**src/rtl/eaglesong_absorb_seq.sv**
```systemverilog
// rtl/eaglesong_absorb_seq.sv - multi-block Eaglesong sponge absorb engine
//
// Packs and pads rate-sized message chunks, XORs them into a 16-word state
// and drives an external permutation core over a start/done handshake.
//
// Ports:
//   clk, rst                 clock, asynchronous active-high reset
//   in_valid/in_ready        chunk handshake
//   in_data                  chunk, byte k at bits [8k+7:8k]
//   in_len_bytes, in_last    valid byte count (final chunk only), final flag
//   perm_start               one-cycle permutation request
//   perm_state_out           state handed to the permutation core
//   perm_done, perm_state_in permutation result
//   out_valid/out_ready      absorbed-state handshake
//   state_out                absorbed state
//   busy                     engine not idle
`timescale 1ns/1ps
module eaglesong_absorb_seq #(
    parameter int          RATE_WORDS  = 8,
    parameter int          STATE_WORDS = 16,
    parameter logic [7:0]  DELIM       = 8'h06,
    parameter int          LEN_W       = $clog2(4*RATE_WORDS+1)
) (
    input  logic                        clk,
    input  logic                        rst,
    input  logic                        in_valid,
    output logic                        in_ready,
    input  logic [RATE_WORDS*32-1:0]    in_data,
    input  logic [LEN_W-1:0]            in_len_bytes,
    input  logic                        in_last,
    output logic                        perm_start,
    output logic [STATE_WORDS*32-1:0]   perm_state_out,
    input  logic                        perm_done,
    input  logic [STATE_WORDS*32-1:0]   perm_state_in,
    output logic                        out_valid,
    input  logic                        out_ready,
    output logic [STATE_WORDS*32-1:0]   state_out,
    output logic                        busy
);

    localparam int RATE_BYTES = 4*RATE_WORDS;
    localparam int SW         = STATE_WORDS*32;

    typedef enum logic [1:0] {IDLE, PERM_WAIT, PAD, DONE} fsm_t;

    fsm_t                   fsm_q, fsm_d;
    logic [SW-1:0]          state_q, state_d;
    logic                   pad_q, pad_d;
    logic                   last_q, last_d;
    logic                   start_q, start_d;

    logic [LEN_W-1:0]       len_sat;
    logic [7:0]             blk_b [RATE_BYTES];
    logic [RATE_BYTES*8-1:0] blk;

    // Block build: data bytes below the (saturated) length, delimiter at the
    // length position, zeros above it. A full-length final chunk carries no
    // delimiter here; it is absorbed later in the PAD block.
    always_comb begin
        len_sat = (in_len_bytes >= LEN_W'(RATE_BYTES)) ? LEN_W'(RATE_BYTES) : in_len_bytes;
        for (int k = 0; k < RATE_BYTES; k++) begin
            if (!in_last || (LEN_W'(k) < len_sat))
                blk_b[k] = in_data[8*k +: 8];
            else if (LEN_W'(k) == len_sat)
                blk_b[k] = DELIM;
            else
                blk_b[k] = 8'h00;
        end
        // Big-endian packing: lowest-numbered byte lands in the word MSB.
        for (int i = 0; i < RATE_WORDS; i++)
            blk[32*i +: 32] = {blk_b[4*i], blk_b[4*i+1], blk_b[4*i+2], blk_b[4*i+3]};
    end

    always_comb begin
        fsm_d   = fsm_q;
        state_d = state_q;
        pad_d   = pad_q;
        last_d  = last_q;
        start_d = 1'b0;
        case (fsm_q)
            IDLE: begin
                if (in_valid) begin
                    for (int i = 0; i < RATE_WORDS; i++)
                        state_d[32*i +: 32] = state_q[32*i +: 32] ^ blk[32*i +: 32];
                    start_d = 1'b1;
                    last_d  = in_last;
                    pad_d   = in_last && (in_len_bytes >= LEN_W'(RATE_BYTES));
                    fsm_d   = PERM_WAIT;
                end
            end
            PERM_WAIT: begin
                // A done coincident with our own start pulse belongs to no
                // permutation we issued, so it is ignored.
                if (perm_done && !start_q) begin
                    state_d = perm_state_in;
                    if (pad_q)
                        fsm_d = PAD;
                    else if (last_q)
                        fsm_d = DONE;
                    else
                        fsm_d = IDLE;
                end
            end
            PAD: begin
                state_d[31:0] = state_q[31:0] ^ {DELIM, 24'h000000};
                pad_d         = 1'b0;
                start_d       = 1'b1;
                fsm_d         = PERM_WAIT;
            end
            DONE: begin
                if (out_ready) begin
                    state_d = '0;
                    last_d  = 1'b0;
                    fsm_d   = IDLE;
                end
            end
            default: fsm_d = IDLE;
        endcase
    end

    always_ff @(posedge clk or posedge rst) begin
        if (rst) begin
            fsm_q   <= IDLE;
            state_q <= '0;
            pad_q   <= 1'b0;
            last_q  <= 1'b0;
            start_q <= 1'b0;
        end else begin
            fsm_q   <= fsm_d;
            state_q <= state_d;
            pad_q   <= pad_d;
            last_q  <= last_d;
            start_q <= start_d;
        end
    end

    assign in_ready       = (fsm_q == IDLE);
    assign busy           = (fsm_q != IDLE);
    assign out_valid      = (fsm_q == DONE);
    assign perm_start     = start_q;
    assign perm_state_out = state_q;
    assign state_out      = state_q;

endmodule

```
**config.mk**
```make
export PLATFORM = asap7
export DESIGN_NAME = eaglesong_absorb_seq
export DESIGN_NICKNAME = d
export VERILOG_FILES = /design/src/rtl/eaglesong_absorb_seq.sv
export SDC_FILE = /design/constraint.sdc
export NUM_CORES = 1
export LEC_CHECK = 0
export BUFFER_PORTS_ARGS = -buffer_cell BUFx3_ASAP7_75t_R
export CAP_MARGIN = 5
export CORE_AREA = 1.2 1.2 61.4 61.6
export CORNER = BC
export CTS_BUF_LIST = BUFx16f_ASAP7_75t_R
export CTS_CLUSTER_DIAMETER = 30
export DETAILED_ROUTE_END_ITERATION = 12
export DIE_AREA = 0 0 62.6 62.8
export GPL_ROUTABILITY_DRIVEN = 0
export PLACE_DENSITY = 0.41
export SETUP_SLACK_MARGIN = 20.0
export SKIP_CTS_REPAIR_TIMING = 1
export SLEW_MARGIN = 20
export SYNTH_ARGS = -nofsm -noshare
export SYNTH_HDL_FRONTEND = slang
export SYNTH_SLANG_ARGS = --single-unit
export TNS_END_PERCENT = 20
```
**constraint.sdc**
```tcl
# times in ps, capacitances in fF
create_clock -name clk -period 940 [get_ports clk]
set_clock_uncertainty 20 [all_clocks]
set_input_delay 47 -clock clk [delete_from_list [all_inputs] [get_ports clk]]
set_output_delay 47 -clock clk [all_outputs]
set_load 0.5 [all_outputs]
```
[Word-level counts from Yosys, hierarchy flattened]
Index checks and enable logic that the tools add are counted.
Word-level totals
  input bits: 780
  word-level logic and storage cells: 221
  flip-flop bits (word level): 517
  output and inout bits: 1028
Cells by class
  $lt $le $gt $ge: 33
  mux-type cells: 84
  reduce and logical (&&, ||, !) cells: 49
  bitwise gates (word level): 10
  eq/ne operators: 37
Operator list (number)
  512-bit 2-to-1 mux: 2
  224-bit case mux with 3 select lines: 1
  256-bit case mux with 2 select lines: 1
  256-bit 2-to-1 mux: 1
  8-bit 2-to-1 mux: 32
  32-bit bitwise XOR: 8
  32-bit case mux with 4 select lines: 1
  5-bit by 6-bit equality test with 1-bit output, first input constant: 16
  5-bit by 6-bit less-than comparator with 1-bit output, first input constant: 16
  3-bit 2-to-1 mux: 32
  4-bit by 6-bit equality test with 1-bit output, first input constant: 8
  4-bit by 6-bit less-than comparator with 1-bit output, first input constant: 8
  1-bit logical OR: 32
  3-bit by 6-bit equality test with 1-bit output, first input constant: 4
  3-bit by 6-bit less-than comparator with 1-bit output, first input constant: 4
  2-bit by 6-bit equality test with 1-bit output, first input constant: 2
  1-bit by 6-bit less-than comparator with 1-bit output, first input constant: 2
  2-bit by 6-bit less-than comparator with 1-bit output, first input constant: 2
  2-bit 2-to-1 mux: 5
  3-bit AND reduction: 3
  2-bit case mux with 4 select lines: 1
  4-bit AND reduction: 2
  2-bit nonzero test: 4
  1-bit by 6-bit equality test with 1-bit output, first input constant: 1
  16 further kinds: 25

[Logic depth before layout (Yosys ltp)]
Gate-level depths: netlist of run 1.
  depth in word-level cells: 8
  mapped depth: 9
  mapped depth without buffers: 6

[Least setup slack after synthesis of run 1]
OpenSTA, ideal clock, no wires.
  kind: input to register
  from: in in_last
  to: reg state_q[221], in the netlist perm_state_out[221]
  library setup time: 14.7 ps
  required time: 905.3 ps
  arrival time: 210.9 ps
  cell stages on the path: 9
  buffers on the path: 3
  path slack: 694.3 ps
  cell sequence: BUFx3 -> INVx2 -> BUFx3 -> OR3x1 -> BUFx3 -> OA211x2 -> AO21x1 -> AOI21x1 -> AO21x1
Between the ends
  longest elaborated chain between the ends: 6
Ends and longest elaborated chain
  start, declared: RTL line 30  | input logic in_last,
  1-bit logical NOT: RTL line 62  | if (!in_last || (LEN_W'(k) < len_sat))
  1-bit logical OR: RTL line 62
  8-bit 2-to-1 mux: RTL line 62
  32-bit bitwise XOR: RTL line 84  | state_d[32*i +: 32] = state_q[32*i +: 32] ^ blk[32*i +: 32];
  256-bit 2-to-1 mux: RTL line 82  | if (in_valid) begin
  224-bit case mux with 3 select lines: RTL line 80  | case (fsm_q)
  end signal, assigned: RTL line 130  | state_q <= state_d;
  end, declared: RTL line 47  | logic [SW-1:0] state_q, state_d;
Every way passes these cells. The select of a mux whose other input is x is not followed.
A chain may end at the register's enable or synchronous reset.

[Final worst setup path of run 1]
  from: reg fsm_q[0]
  to: reg state_q[169], in the netlist perm_state_out[169]
Between the ends
  longest elaborated chain between the ends: 3
  elaborated cells on any way between the ends: 9
  classes of those cells: eq/ne: 5; mux: 1; reduce/logical: 3
Ends and longest elaborated chain
  start, declared: RTL line 46  | fsm_t fsm_q, fsm_d;
  start signal, assigned: RTL line 129  | fsm_q <= fsm_d;
  2-bit by 1-bit equality test with 1-bit output, or another cell as far along: RTL line 80
  2-bit != test (no line), or another cell as far along
  4-bit AND reduction (no line)
Parallel ways exist; a longest one is shown, timed or not.

==> flow_summary.json, run 1 <==
{
  "final_common_cell": "BUFx3",
  "max-slew-margin-rel_pct": 21.6,
  "cp_max_fo": 95,
  "seqPwrFrac_pct": 23.4,
  "routed_wl_um": 33700,
  "min_to": "perm_state_out[59]$_DFFE_PP0P_",
  "outcome": "finished with violations",
  "grt_max_degree": 119,
  "avgSynthCellArea_um2": 0.131,
  "ant_nets": 0,
  "die_x_um": 62.6,
  "grt_pass1_wl_um": 40600,
  "io_buffers": 1807,
  "cts_buffers": 36,
  "cp-end-kind": "flop",
  "vdd_ir_drop_max_mv": 2.61,
  "grt_overflow": 0,
  "internal-power_uw": 4000,
  "powerDensity_nw_per_um2": 9680,
  "cap_violations": 0,
  "ys_seq_area_share_pct": 43.7,
  "vias": 50101,
  "instances_no_fill": 6926,
  "layout.nets": 7010,
  "rr_endpoint": "perm_state_out[169]$_DFFE_PP0P_",
  "grt_pass1_vias": 38030,
  "core_area_um2": 3620,
  "die_h_um": 62.8,
  "setup_violations": 0,
  "rsz0062_at_grt": "false",
  "placed_cells": 5701,
  "antenna_cells": 0,
  "h-tree-depth": 2,
  "final_cell_area_um2": 699,
  "syn_area_um2": 448,
  "track_usage_pct": 9.59,
  "worstSetupPathType": "flop to flop",
  "vias_per_cell": 7.23,
  "num_io_pins": 1808,
  "p_leak_uw": 0.348,
  "cts_tree": "done",
  "holdWs_ps": -24.2,
  "ys_seq_elements": 517,
  "synth_top_cells_by_area": "DFFASRHQNx1 (44%), BUFx2 (12%), AO21x1 (8.4%), AO22x1 (8.2%), INVx1 (5.3%)",
  "netlist.area_leader.share_pct": 43.7,
  "clockBufferDepth": 3,
  "drt_pre_antenna_iters": 5,
  "hold_start": "in_data[35]",
  "worst_pin_slew_ps": 251,
  "dpl-instance-area_um2": 598,
  "p_comb_share_pct": 65.4,
  "drive_above_1_share_pct": 51.6,
  "drt_iter0_markers": 933,
  "dieArea_um2": 3930,
  "remaining_drc_errors": 0,
  "clkSinkCount": 517,
  "holdCritPathClass": "primary input to flop",
  "layout-area-overhead-vs-synth_pct": 55.9,
  "crit_required_ps": 984,
  "hold_violations": 249,
  "async_flop_share_pct": 100,
  "rows": 223,
  "worstRegToRegCells": 9,
  "mostFrequentLayoutCells": "BUFx3 (1826), BUFx2 (1157), INVx1 (540)",
  "synth_top_area_cell": "DFFASRHQNx1",
  "ys_warn_count": 1,
  "start_util_pct": 12.4,
  "p_switching_uw": 2770,
  "total_power_uw": 6770,
  "fmax_ghz": 2.03,
  "finalCritPeriodShare_pct": 52.4,
  "yosysUniqueCellTypes": 36,
  "crit_arrival_ps": 537,
  "dp_hpwl_um": 28000,
  "drv_slew": 0,
  "violations": "hold timing",
  "r2r_start": "fsm_q[0]$_DFFE_PP0P_",
  "wire_per_inst_um": 4.87,
  "clk_latency_ps": 75,
  "tns_ps": 0,
  "p_clk_share_pct": 11.2,
  "synthCells": 3419,
  "start_kind": "flop",
  "p_sw_share_pct": 40.9,
  "path_clk_slew_ps": 14,
  "period_minus_slack_ps": 493,
  "synthFlopType": "DFFASRHQNx1",
  "r2r_slack_ps": 447,
  "min_path_cells": 3,
  "cts_root_buf": "BUFx16f"
}
worst max path at each step:
stage                    startpoint  slack [ps]                               to  cells after the start
6_report       fsm_q[0]$_DFFE_PP0P_         447  perm_state_out[169]$_DFFE_PP0P_                      9
5_1_grt        fsm_q[0]$_DFFE_PP0P_         429  perm_state_out[228]$_DFFE_PP0P_                      9
4_1_cts        fsm_q[0]$_DFFE_PP0P_         439  perm_state_out[491]$_DFFE_PP0P_                      6
3_5_place_dp   fsm_q[0]$_DFFE_PP0P_         458  perm_state_out[489]$_DFFE_PP0P_                      6
3_3_place_gp   fsm_q[0]$_DFFE_PP0P_         432  perm_state_out[489]$_DFFE_PP0P_                      6
2_1_floorplan                   rst         377             fsm_q[0]$_DFFE_PP0P_                      1
through the flow:
step	worst slack, ps	utilization, %	hold slack [ps]
after floorplan	377	-	19.1
after global placement	432	16.5	21.0
after detailed placement	458	16.5	21.1
after CTS	439	16.9	-59.5
after global routing	429	19.3	-31.0
final	447	19.3	-24.2
layout make-up:
class / count / area, um2
clock inverters: 26 / 3.48
fillers: 15604 / 2920
clock buffers: 37 / 11.9
flip-flops and latches: 517 / 196
tie cells: 517 / 22.6
multi-input cells: 1615 / 174
well taps: 671 / 19.6
inverters: 541 / 23.8
repair buffers: 3002 / 248
routing by layer:
layer  track usage, %  wire length (um)
M3               17.2             14400
M7                  0                 0
M2               17.0             10400
M4               7.84              5540
M5               5.59              3180
M6              0.366               149
logic make-up (layout without fill, tap and decap cells):
group / Yosys count / after routing / share of synthesized area (%)
buffers and inverters: 1286 / 3606 / 17.6
DFF: 517 / 517 / 43.7
xor gates and xnor gates: 18 / 18 / 0.644
and+or+nand+nor: 500 / 500 / 10.7
AOI/OAI and AO/OA: 1097 / 1097 / 27.4
other: 1 / 517 / 0.00976
registers in the layout (all words and copies together) (netlist names):
name / flops
fsm_q: 2
pad_q: 1
last_q: 1
perm_start: 1
perm_state_out: 512
synthesized netlist by cell type (6+ instances only):
library cell	count
BUFx2	720
INVx1	539
DFFASRHQNx1	517
AO21x1	432
AO22x1	281
AND4x1	160
AOI21x1	127
AO32x1	93
AND3x1	78
NAND2x1	77
AO221x1	64
AND2x2	50
NOR2x1	40
OR3x1	33
OA21x2	31
AND5x1	27
AOI211x1	19
AO33x2	18
OA211x2	18
XNOR2x2	18
BUFx3	16
OR2x2	15
NOR3x1	8
BUFx6f	7
OAI21x1	6
OAI22x1	6
OR4x1	6
power by group through the flow:
stage               clock network, uW  registers, uW  logic [uW]
global route                      796           1600        4660
floorplan                           0           1580        2280
detailed placement                  0           1600        3940
finish                            756           1580        4430
CTS                               771           1580        3950
global placement                    0           1600        3930
worst max-delay path, stage by stage, from the launching register on:
cell,delay [ps]
DFFASRHQNx1,46
BUFx3,47
BUFx6f,37
NOR2x2,20
AO22x2,48
BUFx3,64
OA211x2,67
AO21x1,17
AO221x1,20
BUFx2,15
No activity file was read; power rests on OpenSTA's default activity.
==> run 2: changes to the inputs <==
- CORE_AREA: 1.2 1.2 61.4 61.6 -> 1.2 1.2 59.9 60.1
- DIE_AREA: 0 0 62.6 62.8 -> 0 0 61.1 61.3
- clock period: 940 -> 460 ps (I/O delays scaled with it)
==> flow_summary.json, run 2 (synthesis results as in run 1) <==
{
  "start_kind": "flop",
  "cts_tree": "done",
  "vdd_ir_drop_max_mv": 6.44,
  "hold_start": "perm_state_in[24]",
  "clkSinkCount": 517,
  "remaining_drc_errors": 0,
  "p_sw_share_pct": 41.3,
  "period_minus_slack_ps": 412,
  "rr_endpoint": "perm_state_out[42]$_DFFE_PP0P_",
  "fin_ws_ps": 47.7,
  "outcome": "finished with violations",
  "cts_buffers": 35,
  "seqPwrFrac_pct": 23.5,
  "dp_hpwl_um": 27700,
  "rows": 217,
  "clk_latency_ps": 72,
  "vias_per_cell": 7.29,
  "final_common_cell": "BUFx3",
  "max-slew-margin-rel_pct": 32.4,
  "cp_max_fo": 52,
  "cap_violations": 0,
  "grt_pass1_vias": 38684,
  "cts_root_buf": "BUFx16f",
  "crit_arrival_ps": 369,
  "h-tree-depth": 2,
  "finalCritPeriodShare_pct": 89.6,
  "holdWs_ps": -46.1,
  "p_switching_uw": 5680,
  "crit_required_ps": 417,
  "antenna_cells": 0,
  "grt_pass1_wl_um": 40400,
  "clockBufferDepth": 3,
  "hold_violations": 515,
  "cp-end-kind": "output pin",
  "setup_violations": 0,
  "io_buffers": 1807,
  "path_clk_slew_ps": 16,
  "grt_max_degree": 90,
  "min_to": "perm_state_out[24]$_DFFE_PP0P_",
  "post-place-ws_ps": 109,
  "dieArea_um2": 3750,
  "internal-power_uw": 8080,
  "r2r_start": "fsm_q[0]$_DFFE_PP0P_",
  "p_comb_share_pct": 65.5,
  "drt_iter0_markers": 963,
  "drive_above_1_share_pct": 51.8,
  "start_util_pct": 13.0,
  "ant_nets": 0,
  "p_clk_share_pct": 11.0,
  "layout.nets": 7037,
  "die_x_um": 61.1,
  "worst_pin_slew_ps": 216,
  "num_io_pins": 1808,
  "layout-area-overhead-vs-synth_pct": 56.0,
  "worstRegToRegCells": 9,
  "drt_pre_antenna_iters": 4,
  "powerDensity_nw_per_um2": 19700,
  "fmax_ghz": 2.43,
  "r2r_slack_ps": 88,
  "min_path_cells": 3,
  "holdCritPathClass": "primary input to flop",
  "rsz0062_at_grt": "false",
  "vias": 50548,
  "mostFrequentLayoutCells": "BUFx3 (1857), BUFx2 (1156), INVx1 (541)",
  "violations": "hold timing",
  "worstSetupPathType": "flop to output pin",
  "tns_ps": 0,
  "drv_slew": 0,
  "wire_per_inst_um": 4.80,
  "grt_overflow": 0,
  "routed_wl_um": 33300,
  "p_leak_uw": 0.349,
  "largest_reg_flops": 512,
  "core_area_um2": 3440,
  "die_h_um": 61.3,
  "track_usage_pct": 9.92
}
run 2: cell count changes in the layout (fill, tap and decap cells not counted), moves of 2 or more:
cell / previous run / this run
INVx3: 4 / 2
BUFx3: 1826 / 1857
BUFx16f: 44 / 38
BUFx6f: 12 / 14
CKINVDCx8: 1 / 3
INVx2: 10 / 12
CKINVDCx5p33: 3 / 0
run 2: final cells by class:
| type | count | area, um2 |
|---|---|---|
| Clock buffer | 36 | 11.5 |
| Clock inverter | 25 | 3.05 |
| Fill cell | 15010 | 2740 |
| Inverter | 541 | 23.9 |
| Multi-Input combinational cell | 1615 | 174 |
| Sequential cell | 517 | 196 |
| Tap cell | 653 | 19.0 |
| Tie cell | 517 | 22.6 |
| Timing Repair Buffer | 3030 | 250 |
run 2: worst max path at each step:
stage                    startpoint                             end  slack [ps]  cells past startpoint
2_1_floorplan                   rst            fsm_q[0]$_DFFE_PP0P_          90                      1
3_3_place_gp   fsm_q[0]$_DFFE_PP0P_  perm_state_out[42]$_DFFE_PP0P_         110                      7
3_5_place_dp   fsm_q[0]$_DFFE_PP0P_  perm_state_out[42]$_DFFE_PP0P_         109                      7
4_1_cts        fsm_q[0]$_DFFE_PP0P_                            busy          35                      6
5_1_grt        fsm_q[0]$_DFFE_PP0P_                            busy          30                      6
6_report       fsm_q[0]$_DFFE_PP0P_                            busy          48                      6
run 2: metal layers:
layer / GRT usage, % / vias to the layer above / routed length [um]
M1: - / 16482 / -
M2: 18.6 / 28203 / 10800
M3: 18.3 / 4623 / 14500
M4: 7.14 / 1204 / 4930
M5: 5.12 / 32 / 2940
M6: 0.189 / 4 / 94
M7: 0.0645 / - / 24
run 2: worst max-delay path, stage by stage (launching register included):
cell and delay (ps):
DFFASRHQNx1 47, BUFx6f 25, BUFx3 35, AND2x2 53, INVx1 16, BUFx3 28, BUFx3 25
run 2: stage by stage:
step / utilization [%] / instances / hold WS (ps) / total power, uW / instance area [um2]
floorplan: - / 3935 / 5.61 / 7880 / 471
global placement: 17.5 / 5714 / 14.2 / 11300 / 600
detailed placement: 17.5 / 5714 / 15.7 / 11300 / 600
CTS: 17.9 / 5775 / -82.8 / 12800 / 614
global route: 20.4 / 6934 / -52.6 / 14300 / 699
finish: 20.4 / 6934 / -46.1 / 13800 / 699
run 2: power groups by stage:
stage / clock network [uW] / registers [uW] / logic, uW
2_1_floorplan: 0 / 3220 / 4660
3_3_place_gp: 0 / 3260 / 8000
3_5_place_dp: 0 / 3260 / 8020
4_1_cts: 1530 / 3230 / 8040
5_1_grt: 1590 / 3270 / 9460
6_report: 1510 / 3230 / 9020
==> run 3: changes to the inputs <==
- CORE_AREA: 1.2 1.2 59.9 60.1 -> 1 1 61.5 61.7
- DIE_AREA: 0 0 61.1 61.3 -> 0 0 62.5 62.7
- PLACE_DENSITY: 0.41 -> 0.4
==> flow_summary.json, run 3 (synthesis results as in run 1) <==
{
  "outcome": "finished with violations",
  "violations": "hold timing",
  "grtUsagem3_pct": 18.0,
  "path_depth": 7,
  "final_cell_area_um2": 701,
  "antenna_cells": 0,
  "critical_path.startpoint": "fsm_q[0]$_DFFE_PP0P_",
  "crit_arrival_ps": 439,
  "r2r_slack_ps": 65,
  "finalCritPeriodShare_pct": 85.8,
  "h-tree-depth": 2,
  "rr_endpoint": "perm_state_out[383]$_DFFE_PP0P_",
  "dp_hpwl_um": 28200,
  "globalRoutem4Util_pct": 7.22,
  "core_area_um2": 3650,
  "max_stage_delay_ps": 77,
  "powerDensity_nw_per_um2": 19700,
  "hold_start": "perm_state_in[46]",
  "drt_pre_antenna_iters": 5,
  "use_m2_pct": 17.4,
  "dieArea_um2": 3920,
  "drv_slew": 0,
  "cpMaxStageDelayCell": "DFFASRHQNx1",
  "worst_pin_slew_ps": 247,
  "cap_violations": 0,
  "crit_path_end": "perm_state_out[383]$_DFFE_PP0P_",
  "crit_family": "buffers and inverters",
  "holdCritPathClass": "primary input to flop",
  "grt_most_used_layer": "M3",
  "p_leak_uw": 0.349,
  "vdd_ir_drop_max_mv": 7.22,
  "crit_required_ps": 505,
  "layout.nets": 7039,
  "final_common_cell": "BUFx3",
  "dpl-instance-area_um2": 600,
  "start_util_pct": 12.3,
  "max-slew-margin-rel_pct": 22.7,
  "fmax_ghz": 2.53,
  "cts_buffers": 36,
  "clk_latency_ps": 72,
  "die_h_um": 62.7,
  "vias_per_cell": 7.24,
  "die_x_um": 62.5,
  "worstSetupPathType": "flop to flop",
  "cp-end-kind": "flop",
  "setup_violations": 0,
  "cts_root_buf": "BUFx16f",
  "routed_wl_um": 33700,
  "clkSinkCount": 517,
  "wire_per_inst_um": 4.85,
  "worstRegToRegCells": 7,
  "path_buf_inv": 4,
  "mostFrequentLayoutCells": "BUFx3 (1851), BUFx2 (1162), INVx1 (540)",
  "path_clk_slew_ps": 14,
  "grt_pass1_wl_um": 40900,
  "ant_nets": 0,
  "layout-area-overhead-vs-synth_pct": 56.3,
  "rows": 224,
  "crit_chain": "INVx3 > AND2x2 > AND3x4 > BUFx6f > BUFx3 > AO22x1 > BUFx2",
  "drt_iter0_markers": 988,
  "drive_above_1_share_pct": 51.8,
  "rsz0062_at_grt": "false",
  "remaining_drc_errors": 0,
  "r2r_start": "fsm_q[0]$_DFFE_PP0P_",
  "post-route-util_pct": 19.2,
  "num_io_pins": 1808,
  "clockBufferDepth": 3,
  "start_kind": "flop",
  "total_power_uw": 13800,
  "grt_max_degree": 104,
  "tns_ps": 0,
  "vias": 50349,
  "period_minus_slack_ps": 395,
  "track_usage_pct": 9.66,
  "largest_reg_flops": 512,
  "hold_violations": 516,
  "cp_max_fo": 68,
  "grt_pass1_vias": 38020,
  "grt_overflow": 0,
  "cts_tree": "done",
  "io_buffers": 1807,
  "holdWs_ps": -47.0
}
run 3: cell types whose count changed in the layout (fill, tap and decap cells not counted), moves of 2 or more:
| cell | previous run | this run |
|---|---|---|
| BUFx3 | 1857 | 1851 |
| INVx2 | 12 | 8 |
| CKINVDCx8 | 3 | 1 |
| INVx5 | 2 | 5 |
| BUFx2 | 1156 | 1162 |
| BUFx6f | 14 | 16 |
| CKINVDCx5p33 | 0 | 2 |
run 3: final cells by class:
cell class              instances  area [um2]
fillers                     15873        2950
repair buffers               3031         250
flip-flops and latches        517         196
multi-input cells            1615         174
inverters                     541        23.9
tie cells                     517        22.6
well taps                     674        19.7
clock buffers                  37        11.9
clock inverters                26        3.38
run 3: routing by layer:
layer	wire length [um]	vias to the layer above
M7	4	-
M6	83	4
M5	3060	26
M4	4990	1242
M3	14900	4564
M2	10700	28026
M1	-	16487
run 3: how the worst min path moves through the flow:
| stage | slack [ps] | end | cells past startpoint |
|---|---|---|---|
| finish | -47 | perm_state_out[46]$_DFFE_PP0P_ | 3 |
| global route | -54 | perm_state_out[46]$_DFFE_PP0P_ | 3 |
| CTS | -86 | perm_state_out[259]$_DFFE_PP0P_ | 2 |
| detailed placement | 16 | perm_state_out[195]$_DFFE_PP0P_ | 2 |
| global placement | 16 | perm_state_out[195]$_DFFE_PP0P_ | 2 |
| floorplan | 6 | perm_state_out[248]$_DFFE_PP0P_ | 2 |
run 3: power breakdown:
| part | switching [uW] | internal, uW |
|---|---|---|
| Sequential | 486 | 2760 |
| Combinational | 4410 | 4590 |
| Clock | 777 | 773 |
run 3: worst min-delay path, cell delays in order:
cell,delay [ps]
BUFx3,10
AO32x1,12
AO21x1,14
run 3: metrics by stage:
stage | cells | setup WS, ps | hold WS (ps)
after floorplan | 3935 | 90.1 | 5.61
after global placement | 5731 | 104 | 15.8
after detailed placement | 5731 | 76.5 | 15.9
after CTS | 5794 | 69.3 | -86.1
after global routing | 6958 | 42.0 | -54.3
final | 6958 | 65.1 | -47.0
